[src/rtl/rx_buffer_module.sv]
// Receive-side byte buffer: captures bytes on the receiver's done edge into a FIFO
// and serves them through a request / registered-response read port with status.
module rx_buffer_module #(
    parameter int unsigned DEPTH_LOG2 = 4
) (
    input  logic                  CLK,
    input  logic                  RSTn,
    input  logic                  RX_Done_Sig,
    input  logic [7:0]            RX_Data,
    output logic                  RX_En_Sig,
    input  logic                  Read_Req_Sig,
    output logic [7:0]            Read_Data,
    output logic                  Read_Valid_Sig,
    output logic                  Empty_Sig,
    output logic                  Full_Sig,
    output logic [DEPTH_LOG2:0]   Count,
    output logic                  Overflow_Sig,
    input  logic                  Clr_Sig
);

    localparam int unsigned         DEPTH     = 1 << DEPTH_LOG2;
    localparam logic [DEPTH_LOG2:0] DEPTH_CNT = (DEPTH_LOG2 + 1)'(DEPTH);
    localparam logic [DEPTH_LOG2:0] ONE       = 1;

    logic [7:0]            mem [DEPTH];
    logic [DEPTH_LOG2-1:0] wptr;
    logic [DEPTH_LOG2-1:0] rptr;
    logic                  done_q;
    logic                  wr;
    logic                  rd;
    logic                  wr_ok;
    logic [DEPTH_LOG2:0]   count_next;

    // A write while full is dropped even if a read frees a slot in the same cycle.
    always_comb begin
        wr         = RX_Done_Sig & ~done_q;
        rd         = Read_Req_Sig & ~Empty_Sig;
        wr_ok      = wr & ~Full_Sig;
        count_next = Count;
        if (Clr_Sig) begin
            count_next = '0;
        end else begin
            case ({wr_ok, rd})
                2'b10:   count_next = Count + ONE;
                2'b01:   count_next = Count - ONE;
                default: count_next = Count;
            endcase
        end
    end

    always_ff @(posedge CLK) begin
        if (wr_ok && !Clr_Sig) begin
            mem[wptr] <= RX_Data;
        end
    end

    always_ff @(posedge CLK or negedge RSTn) begin
        if (!RSTn) begin
            wptr           <= '0;
            rptr           <= '0;
            done_q         <= 1'b0;
            Count          <= '0;
            Empty_Sig      <= 1'b1;
            Full_Sig       <= 1'b0;
            Overflow_Sig   <= 1'b0;
            RX_En_Sig      <= 1'b0;
            Read_Data      <= '0;
            Read_Valid_Sig <= 1'b0;
        end else begin
            done_q    <= RX_Done_Sig;
            Count     <= count_next;
            Empty_Sig <= (count_next == '0);
            Full_Sig  <= (count_next == DEPTH_CNT);
            RX_En_Sig <= (count_next < DEPTH_CNT);
            if (Clr_Sig) begin
                wptr           <= '0;
                rptr           <= '0;
                Overflow_Sig   <= 1'b0;
                Read_Valid_Sig <= 1'b0;
            end else begin
                Read_Valid_Sig <= rd;
                if (wr_ok) begin
                    wptr <= wptr + 1'b1;
                end
                if (wr && Full_Sig) begin
                    Overflow_Sig <= 1'b1;
                end
                if (rd) begin
                    Read_Data <= mem[rptr];
                    rptr      <= rptr + 1'b1;
                end
            end
        end
    end

endmodule

[config.mk]
export PLATFORM = ihp-sg13g2
export DESIGN_NAME = rx_buffer_module
export DESIGN_NICKNAME = d
export VERILOG_FILES = /design/src/rtl/rx_buffer_module.sv
export SDC_FILE = /design/constraint.sdc
export NUM_CORES = 1
export LEC_CHECK = 0
export ABC_AREA = 0
export BUFFER_PORTS_ARGS = -buffer_cell sg13g2_buf_2
export CORE_MARGIN = 30
export CORE_UTILIZATION = 60
export DETAILED_ROUTE_END_ITERATION = 12
export HOLD_SLACK_MARGIN = 0.15
export PLACE_DENSITY = 0.78
export SLEW_MARGIN = 10
export SYNTH_ARGS = -nofsm -noshare
export SYNTH_HDL_FRONTEND = slang
export SYNTH_SLANG_ARGS = --single-unit
[constraint.sdc]
create_clock -name CLK -period 2.9 [get_ports CLK]
set_clock_uncertainty 0.05 [all_clocks]
set_input_delay 0.435 -clock CLK [delete_from_list [all_inputs] [get_ports CLK]]
set_output_delay 0.435 -clock CLK [all_outputs]
set_load 0.02 [all_outputs]
==> flow_results.xml, run 1 <==
<?xml version="1.0" encoding="UTF-8"?>
<metrics>
  <group name="global_route">
    <metric name="overflow" unit="">0</metric>
    <metric name="grt_antenna_before_repair" unit="">0</metric>
    <metric name="grt_pass1_wl" unit="mm">33.9</metric>
    <metric name="first_global_vias" unit="">4539</metric>
    <metric name="grt_util_all_layers" unit="">0.0713</metric>
    <metric name="maximum_number_of_pins_on_one_net_before_global_route_repair" unit="">17</metric>
  </group>
  <group name="synthesis">
    <metric name="postSynthCellCount" unit="">475</metric>
    <metric name="synth.cell_area" unit="um2">13000</metric>
    <metric name="ys_ff_latch" unit="">155</metric>
    <metric name="yosysWarningCount" unit="">1</metric>
    <metric name="syn_area_per_cell" unit="um2">27.3</metric>
    <metric name="number_of_library_cell_types_mapped_by_synthesis" unit="">28</metric>
    <metric name="synth_sequential_area_ratio" unit="">0.586</metric>
  </group>
  <group name="setup_path">
    <metric name="timing_worst_setup_path_type" unit="">in -&gt; reg</metric>
    <metric name="path_max_fanout" unit="">8</metric>
    <metric name="reg2reg_setup_slack" unit="ps">1150</metric>
    <metric name="worst_path_largest_cell_delay" unit="ps">570</metric>
    <metric name="critPathLaunchType" unit="">input port</metric>
    <metric name="endpoint_kind" unit="">flip-flop</metric>
    <metric name="critPathTopFamily" unit="">simple AND/OR/NAND/NOR gates</metric>
    <metric name="cp.depth" unit="">7</metric>
    <metric name="cp_num_buf_inv" unit="">2</metric>
    <metric name="path_cells" unit="">dlygate4sd3_1 &gt; buf_2 &gt; nand2b_2 &gt; nor4_2 &gt; nor2b_2 &gt; nand3_1 &gt; mux2_1</metric>
    <metric name="worstRegToRegCells" unit="">5</metric>
    <metric name="cp.required" unit="ps">3090</metric>
    <metric name="r2r_end" unit="">mem[12][2]</metric>
    <metric name="critical-path-slowest-cell" unit="">sg13g2_nand3_1</metric>
    <metric name="worstReg2RegStart" unit="">done_q</metric>
    <metric name="worst-endpoint-arrival" unit="ps">2190</metric>
  </group>
  <group name="clock_tree">
    <metric name="numCtsBuffers" unit="">49</metric>
    <metric name="cts-htree-levels" unit="">5</metric>
    <metric name="tritoncts_num_sinks" unit="">155</metric>
    <metric name="clkTransAtPathRegs" unit="ps">30</metric>
    <metric name="worstSkewPairLatency" unit="ps">360</metric>
    <metric name="post-cts-setup-buffers" unit="">0</metric>
    <metric name="cts-root-to-sink-buffers" unit="">3</metric>
    <metric name="clk_root_buffer_cell" unit="">sg13g2_buf_8</metric>
    <metric name="tritoncts" unit="">built</metric>
  </group>
  <group name="sta">
    <metric name="final-setup-viol-count" unit="">0</metric>
    <metric name="tightestPinTransition" unit="ps">663</metric>
    <metric name="timing.final.crit_period" unit="ps">2000</metric>
    <metric name="slew_headroom" unit="">0.736</metric>
    <metric name="rsz0062_at_grt" unit="">no</metric>
    <metric name="min_period_over_period" unit="">0.691</metric>
    <metric name="total_negative_setup_slacks" unit="ps">0</metric>
    <metric name="drv_fanout" unit="">1</metric>
    <metric name="final_max_slew_viol_count" unit="">0</metric>
    <metric name="timing.final.hold_violations" unit="">0</metric>
    <metric name="maximum_achievable_frequency" unit="GHz">0.499</metric>
  </group>
  <group name="detailed_routing">
    <metric name="vias" unit="">4263</metric>
    <metric name="drt_pass1_iterations" unit="">4</metric>
    <metric name="avgRoutedWirePerCell" unit="um">33.2</metric>
    <metric name="remaining_drc_errors" unit="">0</metric>
    <metric name="drt_first_iter_violations" unit="">259</metric>
    <metric name="post_drt_via_cell_ratio" unit="">6.28</metric>
    <metric name="detail_route.wirelength" unit="mm">22.6</metric>
    <metric name="drtAntennaViolNets" unit="">0</metric>
  </group>
  <group name="place">
    <metric name="io_buffer_count" unit="">30</metric>
    <metric name="place.detailed.hpwl" unit="mm">15.6</metric>
    <metric name="place_congestion" unit="">0.515</metric>
    <metric name="placedInstanceArea" unit="um2">14000</metric>
  </group>
  <group name="power">
    <metric name="static-leakage-power" unit="nW">464</metric>
    <metric name="power_density" unit="nW/um2">411</metric>
    <metric name="vdd_ir_drop_max" unit="mV">4.19</metric>
  </group>
  <group name="status">
    <metric name="run_status" unit="">finished, violations left</metric>
    <metric name="violations" unit="">fanout limit</metric>
  </group>
  <group name="worst_hold_path">
    <metric name="hold_path_startpoint" unit="">Clr_Sig</metric>
    <metric name="whs_endpoint" unit="">rptr[2]</metric>
    <metric name="min_path_cells" unit="">2</metric>
    <metric name="min-delay-path-class" unit="">in -&gt; reg</metric>
  </group>
  <group name="cells_and_area">
    <metric name="syn2layout_area_growth" unit="%">20.2</metric>
    <metric name="fillerInstances" unit="">789</metric>
    <metric name="layout.cell_area.non_filler" unit="um2">15600</metric>
    <metric name="antenna-diode-count" unit="">0</metric>
    <metric name="design.final.nets" unit="">689</metric>
    <metric name="final_layout_size_suffix_gt1_frac" unit="">0.128</metric>
  </group>
  <group name="floorplan">
    <metric name="core.rowCount" unit="">38</metric>
    <metric name="die_height" unit="um">207</metric>
    <metric name="num_tap_cells" unit="">0</metric>
    <metric name="chipWidth" unit="um">207</metric>
    <metric name="coreArea" unit="um2">21000</metric>
    <metric name="die_area" unit="um2">42800</metric>
    <metric name="design.portCount" unit="">31</metric>
    <metric name="floorplan.initialDensity" unit="">0.617</metric>
  </group>
  <group name="run">
    <metric name="cap_violations" unit="">0</metric>
  </group>
</metrics>
## per-layer routing
layer | up-vias | track usage | routed length, um
Metal5 | - | 0 | 32
Metal4 | 2 | 0 | 550
Metal3 | 87 | 0.111 | 9750
Metal2 | 2014 | 0.181 | 12200
Metal1 | 2160 | - | -
## metrics by stage
| step | setup WS (ps) | hold slack (ps) | cells | total power [W] | utilization |
|---|---|---|---|---|---|
| global route | 837 | 196 | 679 | 0.00657 | 0.741 |
| CTS | 917 | 191 | 679 | 0.00642 | 0.741 |
| detailed placement | 936 | 227 | 624 | 0.00407 | 0.667 |
| global placement | 981 | 225 | 624 | 0.00406 | 0.667 |
| finish | 897 | 204 | 679 | 0.00640 | 0.741 |
| floorplan | 1580 | 249 | 602 | 0.00388 | - |
## sequential cells by signal (all words and copies together), names as in the netlist
name and count:
rptr 4, Read_Valid_Sig 1, RX_En_Sig 1, wptr 4, Overflow_Sig 1, mem 128
Count 5, Empty_Sig 1, Full_Sig 1, Read_Data 8, done_q 1
## worst max-delay path by stage
| stage | slack (ps) | from | end |
|---|---|---|---|
| floorplan | 1580 | RX_Done_Sig | mem[12][0] |
| global placement | 980 | RX_Done_Sig | mem[13][4] |
| detailed placement | 940 | RX_Done_Sig | mem[12][7] |
| CTS | 920 | RX_Done_Sig | mem[12][3] |
| global route | 840 | RX_Done_Sig | mem[12][7] |
| finish | 900 | RX_Done_Sig | mem[12][2] |
## kinds of logic (layout without fill, tap and decap cells)
kind of cell	count (synthesis)	after routing	synth area share
multiplexers	179	179	0.312
flip-flops	155	155	0.586
AND/OR/NAND/NOR	65	65	0.0465
buffers and inverters	56	133	0.0361
XOR/XNOR	12	12	0.0134
AO/OA/AOI/OAI	7	7	0.00573
other	1	128	0.000560
## power breakdown
group | total [W] | internal [W] | switching (W)
clock | 0.00235 | 0.00164 | 0.000715
combinational | 0.000782 | 0.000474 | 0.000308
sequential | 0.00326 | 0.00317 | 0.0000936
## synthesized netlist by cell type, drive strengths merged
| cell type | count | area (um2) |
|---|---|---|
| dfrbpq | 155 | 7590 |
| mux2 | 139 | 2520 |
| buf | 51 | 441 |
| mux4 | 40 | 1520 |
| nor2 | 20 | 145 |
| nand2 | 15 | 112 |
| nand3 | 7 | 63.5 |
| nor2b | 6 | 61.7 |
| xnor2 | 6 | 87.1 |
| xor2 | 6 | 87.1 |
| inv | 5 | 27.2 |
| nand4 | 4 | 43.5 |
| nor3 | 4 | 43.5 |
| a22oi | 3 | 32.5 |
| and2 | 3 | 27.2 |
| nor4 | 3 | 65.3 |
| a21oi | 2 | 18.1 |
| a221oi | 1 | 14.5 |
| nand2b | 1 | 14.5 |
| nand3b | 1 | 12.7 |
| o21ai | 1 | 9.07 |
| or3 | 1 | 12.7 |
| tiehi | 1 | 7.26 |
## timing repair
item / CTS / global route
hold buffers: 1 / 0
endpoints found under the hold margin: 1 / 0
resized for setup: 0 / 0
## layout make-up
type	count	area, um2	area share
repair buffers	74	601	0.0386
clock buffers	49	1500	0.0966
flip-flops and latches	155	7590	0.487
clock inverters	5	27.2	0.00175
multi-input cells	263	4900	0.314
inverters	5	27.2	0.00175
tie cells	128	929	0.0596
## layout by cell type (no fill, tap or decap), drive strengths merged
cell type    count
nand2           15
tiehi          128
dfrbpq         155
nor4             3
a21oi            2
mux4            40
xor2             6
and2             3
mux2           139
nand4            4
xnor2            6
nor2b            6
a221oi           1
a22oi            3
buf            122
o21ai            1
or3              1
inv             10
dlygate4sd3      1
nand3b           1
nand2b           1
nand3            7
nor3             4
nor2            20
(Power assumes the default switching activity.)
==> run 2: changes to the inputs <==
- ABC_AREA: 0 -> 1
- clock period: 2.9 -> 1.9 ns (I/O delays scaled with it)
==> run 2 against run 1 <==
  * The run still ends with fanout limit unresolved
  * Combinational power rose by 42%
  * Critical path type unchanged
  * Utilization increased by 0.39 points
  * Final area is 3.8% higher
  * Power is 51% higher
  * Largest power group unchanged
==> flow_results.xml, run 2 <==
<?xml version="1.0" encoding="UTF-8"?>
<metrics>
  <group name="status">
    <metric name="run_status" unit="">finished, violations left</metric>
    <metric name="violations" unit="">fanout limit</metric>
  </group>
  <group name="global_route">
    <metric name="gr-usage-metal3" unit="">0.132</metric>
    <metric name="grtUsagemetal2" unit="">0.216</metric>
    <metric name="busiest_layer" unit="">Metal2</metric>
    <metric name="global_route.usage.metal4" unit="">0.000103</metric>
    <metric name="first_global_vias" unit="">6350</metric>
    <metric name="maximum_number_of_pins_on_one_net_before_global_route_repair" unit="">17</metric>
    <metric name="grt_pass1_wl" unit="mm">42.1</metric>
    <metric name="grt_util_all_layers" unit="">0.0847</metric>
    <metric name="overflow" unit="">0</metric>
    <metric name="grt_antenna_before_repair" unit="">0</metric>
  </group>
  <group name="detailed_routing">
    <metric name="avgRoutedWirePerCell" unit="um">25.8</metric>
    <metric name="drtAntennaViolNets" unit="">0</metric>
    <metric name="remaining_drc_errors" unit="">0</metric>
    <metric name="drt_first_iter_violations" unit="">566</metric>
    <metric name="detail_route.wirelength" unit="mm">27.2</metric>
    <metric name="vias" unit="">6408</metric>
    <metric name="drt_pass1_iterations" unit="">5</metric>
    <metric name="post_drt_via_cell_ratio" unit="">6.06</metric>
  </group>
  <group name="setup_path">
    <metric name="endpoint_kind" unit="">flip-flop</metric>
    <metric name="worstRegToRegCells" unit="">10</metric>
    <metric name="cp.required" unit="ps">2090</metric>
    <metric name="critical-path-slowest-cell" unit="">sg13g2_dlygate4sd3_1</metric>
    <metric name="path_common_cell" unit="">sg13g2_a21oi_1</metric>
    <metric name="timing_worst_setup_path_type" unit="">in -&gt; reg</metric>
    <metric name="path_max_fanout" unit="">8</metric>
    <metric name="worst-endpoint-arrival" unit="ps">1950</metric>
    <metric name="critPathLaunchType" unit="">input port</metric>
    <metric name="worst_path_largest_cell_delay" unit="ps">340</metric>
    <metric name="path_cells" unit="">dlygate4sd3_1 &gt; buf_2 &gt; nand3_1 &gt; nand2_2 &gt; nand2b_1 &gt; o21ai_1 &gt; a21oi_1 &gt; a21oi_1 &gt; nand2b_1 &gt; a21oi_1 &gt; nand2_1</metric>
  </group>
  <group name="sta">
    <metric name="final-setup-viol-count" unit="">0</metric>
    <metric name="rsz0062_at_grt" unit="">no</metric>
    <metric name="final_hold_slack" unit="ps">169</metric>
    <metric name="maximum_achievable_frequency" unit="GHz">0.571</metric>
    <metric name="drv_fanout" unit="">1</metric>
    <metric name="tightestPinTransition" unit="ps">382</metric>
    <metric name="timing.final.crit_period" unit="ps">1750</metric>
    <metric name="slew_headroom" unit="">0.848</metric>
    <metric name="total_negative_setup_slacks" unit="ps">0</metric>
    <metric name="final_max_slew_viol_count" unit="">0</metric>
    <metric name="min_period_over_period" unit="">0.922</metric>
    <metric name="timing.final.hold_violations" unit="">0</metric>
  </group>
  <group name="clock_tree">
    <metric name="tritoncts_num_sinks" unit="">155</metric>
    <metric name="tritoncts" unit="">built</metric>
    <metric name="post_cts_hold_fix_bufs" unit="">7</metric>
    <metric name="post-cts-setup-buffers" unit="">0</metric>
    <metric name="worstSkewPairLatency" unit="ps">370</metric>
    <metric name="cts-htree-levels" unit="">5</metric>
    <metric name="cts-root-to-sink-buffers" unit="">3</metric>
    <metric name="clk_root_buffer_cell" unit="">sg13g2_buf_8</metric>
    <metric name="numCtsBuffers" unit="">49</metric>
    <metric name="post_cts.resized_instances" unit="">0</metric>
    <metric name="clkTransAtPathRegs" unit="ps">30</metric>
  </group>
  <group name="synthesis">
    <metric name="synth_top_flop_cell" unit="">sg13g2_dfrbpq_1</metric>
    <metric name="postSynthCellCount" unit="">807</metric>
    <metric name="synth_top_area_share" unit="">0.577</metric>
    <metric name="yosysWarningCount" unit="">1</metric>
    <metric name="synth_sequential_area_ratio" unit="">0.577</metric>
    <metric name="yosys-top-cells-count" unit="">sg13g2_nand2_1 (163), sg13g2_o21ai_1 (158), sg13g2_dfrbpq_1 (155)</metric>
    <metric name="synth_top_cells_by_area" unit="">sg13g2_dfrbpq_1 (58%), sg13g2_o21ai_1 (11%), sg13g2_nand2_1 (9.0%)</metric>
    <metric name="syn_area_per_cell" unit="um2">16.3</metric>
    <metric name="yosys.area.top_type" unit="">sg13g2_dfrbpq_1</metric>
    <metric name="synth.cell_area" unit="um2">13200</metric>
    <metric name="ys_ff_latch" unit="">155</metric>
    <metric name="synth_most_common_cell" unit="">sg13g2_nand2_1</metric>
    <metric name="number_of_library_cell_types_mapped_by_synthesis" unit="">25</metric>
  </group>
  <group name="floorplan">
    <metric name="chipWidth" unit="um">208</metric>
    <metric name="floorplan.initialDensity" unit="">0.605</metric>
    <metric name="coreArea" unit="um2">21700</metric>
    <metric name="die_area" unit="um2">43300</metric>
    <metric name="num_tap_cells" unit="">0</metric>
    <metric name="core.rowCount" unit="">39</metric>
    <metric name="design.portCount" unit="">31</metric>
    <metric name="die_height" unit="um">208</metric>
  </group>
  <group name="cells_and_area">
    <metric name="finish.cell_count_without_fillers" unit="">1057</metric>
    <metric name="register_ranked_first_by_flip_flop_count" unit="">mem</metric>
    <metric name="design.final.nets" unit="">1067</metric>
    <metric name="layout_common_cells" unit="">sg13g2_nand2_1 (163), sg13g2_o21ai_1 (158), sg13g2_dfrbpq_1 (155), sg13g2_tiehi (128), sg13g2_buf_1 (86)</metric>
    <metric name="final_layout_size_suffix_gt1_frac" unit="">0.102</metric>
    <metric name="biggestRegsByFlops" unit="">mem (128), Read_Data (8), Count (5)</metric>
    <metric name="largest_register_ff_count" unit="">128</metric>
    <metric name="final_core_util" unit="">0.745</metric>
    <metric name="antenna-diode-count" unit="">0</metric>
    <metric name="syn2layout_area_growth" unit="%">23.0</metric>
    <metric name="mostFrequentLayoutCell" unit="">sg13g2_nand2_1</metric>
  </group>
  <group name="place">
    <metric name="io_buffer_count" unit="">30</metric>
    <metric name="place.detailed.hpwl" unit="mm">20.1</metric>
    <metric name="placed_cells" unit="">995</metric>
    <metric name="place_congestion" unit="">0.505</metric>
  </group>
  <group name="run">
    <metric name="cap_violations" unit="">0</metric>
  </group>
  <group name="power">
    <metric name="static-leakage-power" unit="nW">459</metric>
    <metric name="power_density" unit="nW/um2">596</metric>
    <metric name="vdd_ir_drop_max" unit="mV">9.58</metric>
    <metric name="fin_total_pwr" unit="W">0.00964</metric>
  </group>
  <group name="worst_hold_path">
    <metric name="min-delay-path-class" unit="">in -&gt; reg</metric>
    <metric name="min_path_cells" unit="">3</metric>
  </group>
</metrics>
[run 2: path summary, 6_finish.rpt]
path | end | from | slack (ps)
worst max-delay path | Empty_Sig | RX_Done_Sig | 150
min in group asynchronous | Empty_Sig | RSTn | 480
worst max register to register | Empty_Sig | Full_Sig | 280
worst min-delay path | mem[14][2] | RX_Data[2] | 170
max in group asynchronous | rptr[3] | RSTn | 810
worst min register to register | mem[13][3] | mem[13][3] | 240
[run 2: logic make-up after synthesis]
family,share of synthesized area
AND/OR/NAND/NOR,0.205
AO/OA/AOI/OAI,0.158
other,0.000552
XOR/XNOR,0.00552
flip-flops,0.577
buffers and inverters,0.0542
[run 2: critical path: cells and delay by family]
family	cells	cell delay, ps
simple gates	5	830
buf+inv	2	430
compound gates	4	410
[run 2: through the flow]
step	cell area, um2	worst slack (ps)
final	16200	149
after CTS	16200	191
after detailed placement	14500	169
after floorplan	14100	621
after global placement	14500	266
after global routing	16200	36.6
[run 2: final cells by class]
class                   count  area [um2]
clock inverters             5        27.2
fillers                   935        5550
inverters                  38         212
tie cells                 128         929
flip-flops and latches    155        7590
clock buffers              49        1500
repair buffers            129        1070
multi-input cells         553        4840
[run 2: power breakdown]
part | switching [W] | internal [W] | total [W]
clock network | 0.00110 | 0.00250 | 0.00360
logic | 0.000705 | 0.000406 | 0.00111
registers | 0.000112 | 0.00481 | 0.00493
total | 0.00192 | 0.00772 | 0.00964
[run 2: per-layer routing]
layer	vias up	wire, um
Metal1	3190	-
Metal2	2990	14300
Metal3	228	11700
Metal4	0	1210
Metal5	-	0
==> run 3: changes to the inputs <==
==> constraint.sdc (replaced) <==
create_clock -name CLK -period 1.9 [get_ports CLK]
set_clock_uncertainty 0.05 [all_clocks]
set_input_delay 0.19 -clock CLK [delete_from_list [all_inputs] [get_ports CLK]]
set_output_delay 0.19 -clock CLK [all_outputs]
set_load 0.02 [all_outputs]
==> run 3 against run 2 <==
  * Critical path depth is 1 higher
  * Setup slack worse by 2.9 ps
  * Fmax down 0.16%
  * Final cell count increased by 0.28%
  * Utilization rose by 0.34 points
  * The flow still finishes with violations (fanout limit)
  * Global-route usage about the same
==> flow_results.xml, run 3 (same netlist as run 2, synthesis figures left out) <==
<?xml version="1.0" encoding="UTF-8"?>
<metrics>
  <group name="detailed_routing">
    <metric name="post_drt_via_cell_ratio" unit="">6.12</metric>
    <metric name="vias" unit="">6487</metric>
    <metric name="avgRoutedWirePerCell" unit="um">25.6</metric>
    <metric name="remaining_drc_errors" unit="">0</metric>
    <metric name="drt_first_iter_violations" unit="">407</metric>
    <metric name="drt_pass1_iterations" unit="">4</metric>
    <metric name="drtAntennaViolNets" unit="">0</metric>
    <metric name="detail_route.wirelength" unit="mm">27.2</metric>
  </group>
  <group name="worst_hold_path">
    <metric name="min-delay-path-class" unit="">reg -&gt; reg</metric>
    <metric name="min_path_cells" unit="">2</metric>
  </group>
  <group name="global_route">
    <metric name="grt_antenna_before_repair" unit="">0</metric>
    <metric name="maximum_number_of_pins_on_one_net_before_global_route_repair" unit="">17</metric>
    <metric name="overflow" unit="">0</metric>
    <metric name="grt_util_all_layers" unit="">0.0848</metric>
    <metric name="grt_pass1_wl" unit="mm">42.3</metric>
    <metric name="first_global_vias" unit="">6401</metric>
  </group>
  <group name="sta">
    <metric name="rsz0062_at_grt" unit="">no</metric>
    <metric name="post-route-worst-setup-slack" unit="ps">146</metric>
    <metric name="min_period_over_period" unit="">0.923</metric>
    <metric name="tightestPinTransition" unit="ps">385</metric>
    <metric name="timing.final.crit_period" unit="ps">1750</metric>
    <metric name="timing.final.hold_violations" unit="">0</metric>
    <metric name="drv_fanout" unit="">1</metric>
    <metric name="final-setup-viol-count" unit="">0</metric>
    <metric name="maximum_achievable_frequency" unit="GHz">0.570</metric>
    <metric name="final_max_slew_viol_count" unit="">0</metric>
    <metric name="slew_headroom" unit="">0.847</metric>
    <metric name="total_negative_setup_slacks" unit="ps">0</metric>
  </group>
  <group name="place">
    <metric name="dpl_worst_slack" unit="ps">251</metric>
    <metric name="placedInstanceArea" unit="um2">14500</metric>
    <metric name="io_buffer_count" unit="">30</metric>
    <metric name="place_congestion" unit="">0.504</metric>
    <metric name="place.detailed.hpwl" unit="mm">19.8</metric>
  </group>
  <group name="cells_and_area">
    <metric name="biggestRegsByFlops" unit="">mem (128), Read_Data (8), Count (5)</metric>
    <metric name="layout_common_cells" unit="">sg13g2_nand2_1 (163), sg13g2_o21ai_1 (158), sg13g2_dfrbpq_1 (155), sg13g2_tiehi (128), sg13g2_buf_1 (84)</metric>
    <metric name="antenna-diode-count" unit="">0</metric>
    <metric name="register_ranked_first_by_flip_flop_count" unit="">mem</metric>
    <metric name="mostFrequentLayoutCell" unit="">sg13g2_nand2_1</metric>
    <metric name="design.final.nets" unit="">1070</metric>
    <metric name="final_layout_size_suffix_gt1_frac" unit="">0.103</metric>
    <metric name="syn2layout_area_growth" unit="%">23.6</metric>
    <metric name="layout.cell_area.non_filler" unit="um2">16300</metric>
    <metric name="largest_register_ff_count" unit="">128</metric>
  </group>
  <group name="setup_path">
    <metric name="worst-endpoint-arrival" unit="ps">1950</metric>
    <metric name="cp_num_buf_inv" unit="">3</metric>
    <metric name="cp.depth" unit="">12</metric>
    <metric name="critPathTopFamily" unit="">simple AND/OR/NAND/NOR gates</metric>
    <metric name="cp.required" unit="ps">2090</metric>
    <metric name="path_cells" unit="">dlygate4sd3_1 &gt; buf_2 &gt; nand3_1 &gt; nand2_2 &gt; nand2b_1 &gt; o21ai_1 &gt; a21oi_1 &gt; a21oi_1 &gt; nand2b_1 &gt; inv_1 &gt; nand2_1 &gt; nor2_2</metric>
    <metric name="worstRegToRegCells" unit="">11</metric>
    <metric name="critical-path-slowest-cell" unit="">sg13g2_dlygate4sd3_1</metric>
    <metric name="path_max_fanout" unit="">8</metric>
    <metric name="endpoint_kind" unit="">flip-flop</metric>
    <metric name="critPathLaunchType" unit="">input port</metric>
    <metric name="worst_path_largest_cell_delay" unit="ps">350</metric>
    <metric name="timing_worst_setup_path_type" unit="">in -&gt; reg</metric>
  </group>
  <group name="floorplan">
    <metric name="die_height" unit="um">208</metric>
    <metric name="coreArea" unit="um2">21700</metric>
    <metric name="die_area" unit="um2">43300</metric>
    <metric name="floorplan.initialDensity" unit="">0.605</metric>
    <metric name="design.portCount" unit="">31</metric>
    <metric name="num_tap_cells" unit="">0</metric>
    <metric name="core.rowCount" unit="">39</metric>
    <metric name="chipWidth" unit="um">208</metric>
  </group>
  <group name="clock_tree">
    <metric name="worstSkewPairLatency" unit="ps">370</metric>
    <metric name="numCtsBuffers" unit="">49</metric>
    <metric name="cts-htree-levels" unit="">5</metric>
    <metric name="post_cts.resized_instances" unit="">0</metric>
    <metric name="tritoncts_num_sinks" unit="">155</metric>
    <metric name="tritoncts" unit="">built</metric>
    <metric name="cts-root-to-sink-buffers" unit="">3</metric>
    <metric name="clkTransAtPathRegs" unit="ps">20</metric>
    <metric name="clk_root_buffer_cell" unit="">sg13g2_buf_8</metric>
  </group>
  <group name="power">
    <metric name="pwr-share-clk" unit="">0.373</metric>
    <metric name="swShare" unit="">0.199</metric>
    <metric name="power_density" unit="nW/um2">594</metric>
    <metric name="pwr-share-comb" unit="">0.116</metric>
    <metric name="static-leakage-power" unit="nW">455</metric>
    <metric name="vdd_ir_drop_max" unit="mV">8.16</metric>
    <metric name="fin_total_pwr" unit="W">0.00965</metric>
    <metric name="p_sw" unit="W">0.00192</metric>
    <metric name="share_seq_of_total_power" unit="">0.511</metric>
    <metric name="internal-power" unit="W">0.00773</metric>
  </group>
  <group name="status">
    <metric name="violations" unit="">fanout limit</metric>
    <metric name="run_status" unit="">finished, violations left</metric>
  </group>
  <group name="run">
    <metric name="cap_violations" unit="">0</metric>
  </group>
</metrics>
## run 3: power groups by stage
stage / clock (W) / combinational [W] / sequential, W
final: 0.00360 / 0.00112 / 0.00493
after floorplan: 0 / 0.000664 / 0.00500
after CTS: 0.00361 / 0.00111 / 0.00493
after detailed placement: 0 / 0.00108 / 0.00496
after global placement: 0 / 0.00105 / 0.00496
after global routing: 0.00375 / 0.00124 / 0.00495
## run 3: worst paths after layout
kind                             startpoint            to  slack [ps]
worst max-delay path            RX_Done_Sig      Full_Sig         150
worst min-delay path              mem[9][5]     mem[9][5]         240
worst max register to register     Full_Sig      Full_Sig         170
worst min register to register    mem[9][5]     mem[9][5]         240
max in group asynchronous              RSTn  Read_Data[4]         930
min in group asynchronous              RSTn      Count[0]         350
## run 3: per-layer routing
metal / vias up / routed length (um) / track usage
Metal1: 3205 / - / -
Metal5: - / 4 / 0
Metal3: 241 / 11900 / 0.134
Metal2: 3039 / 13800 / 0.212
Metal4: 2 / 1390 / 0.00154
## run 3: final cells by class
class | count | area, um2
Sequential cell | 155 | 7590
Fill cell | 927 | 5470
Multi-Input combinational cell | 553 | 4840
Clock buffer | 49 | 1500
Timing Repair Buffer | 132 | 1150
Tie cell | 128 | 929
Inverter | 38 | 212
Clock inverter | 5 | 27.2
## run 3: what timing repair did
item,CTS,global route
hold buffers,12,0
setup buffers,0,0
endpoints found under the hold margin,36,0
## run 3: stage by stage
step / cells / utilization / hold slack [ps]
6_report: 1060 / 0.748 / 236
4_1_cts: 1060 / 0.748 / 227
2_1_floorplan: 934 / - / 172
3_5_place_dp: 994 / 0.669 / 229
3_3_place_gp: 994 / 0.669 / 226
5_1_grt: 1060 / 0.748 / 231
## run 3: worst reg2reg max path, delay by kind of cell, from the launching register on
family                 cells  stage delay, ps
and+or+nand+nor            6             970
AOI/OAI and AO/OA          3             310
DFF                        1             190
buffers and inverters      2              90
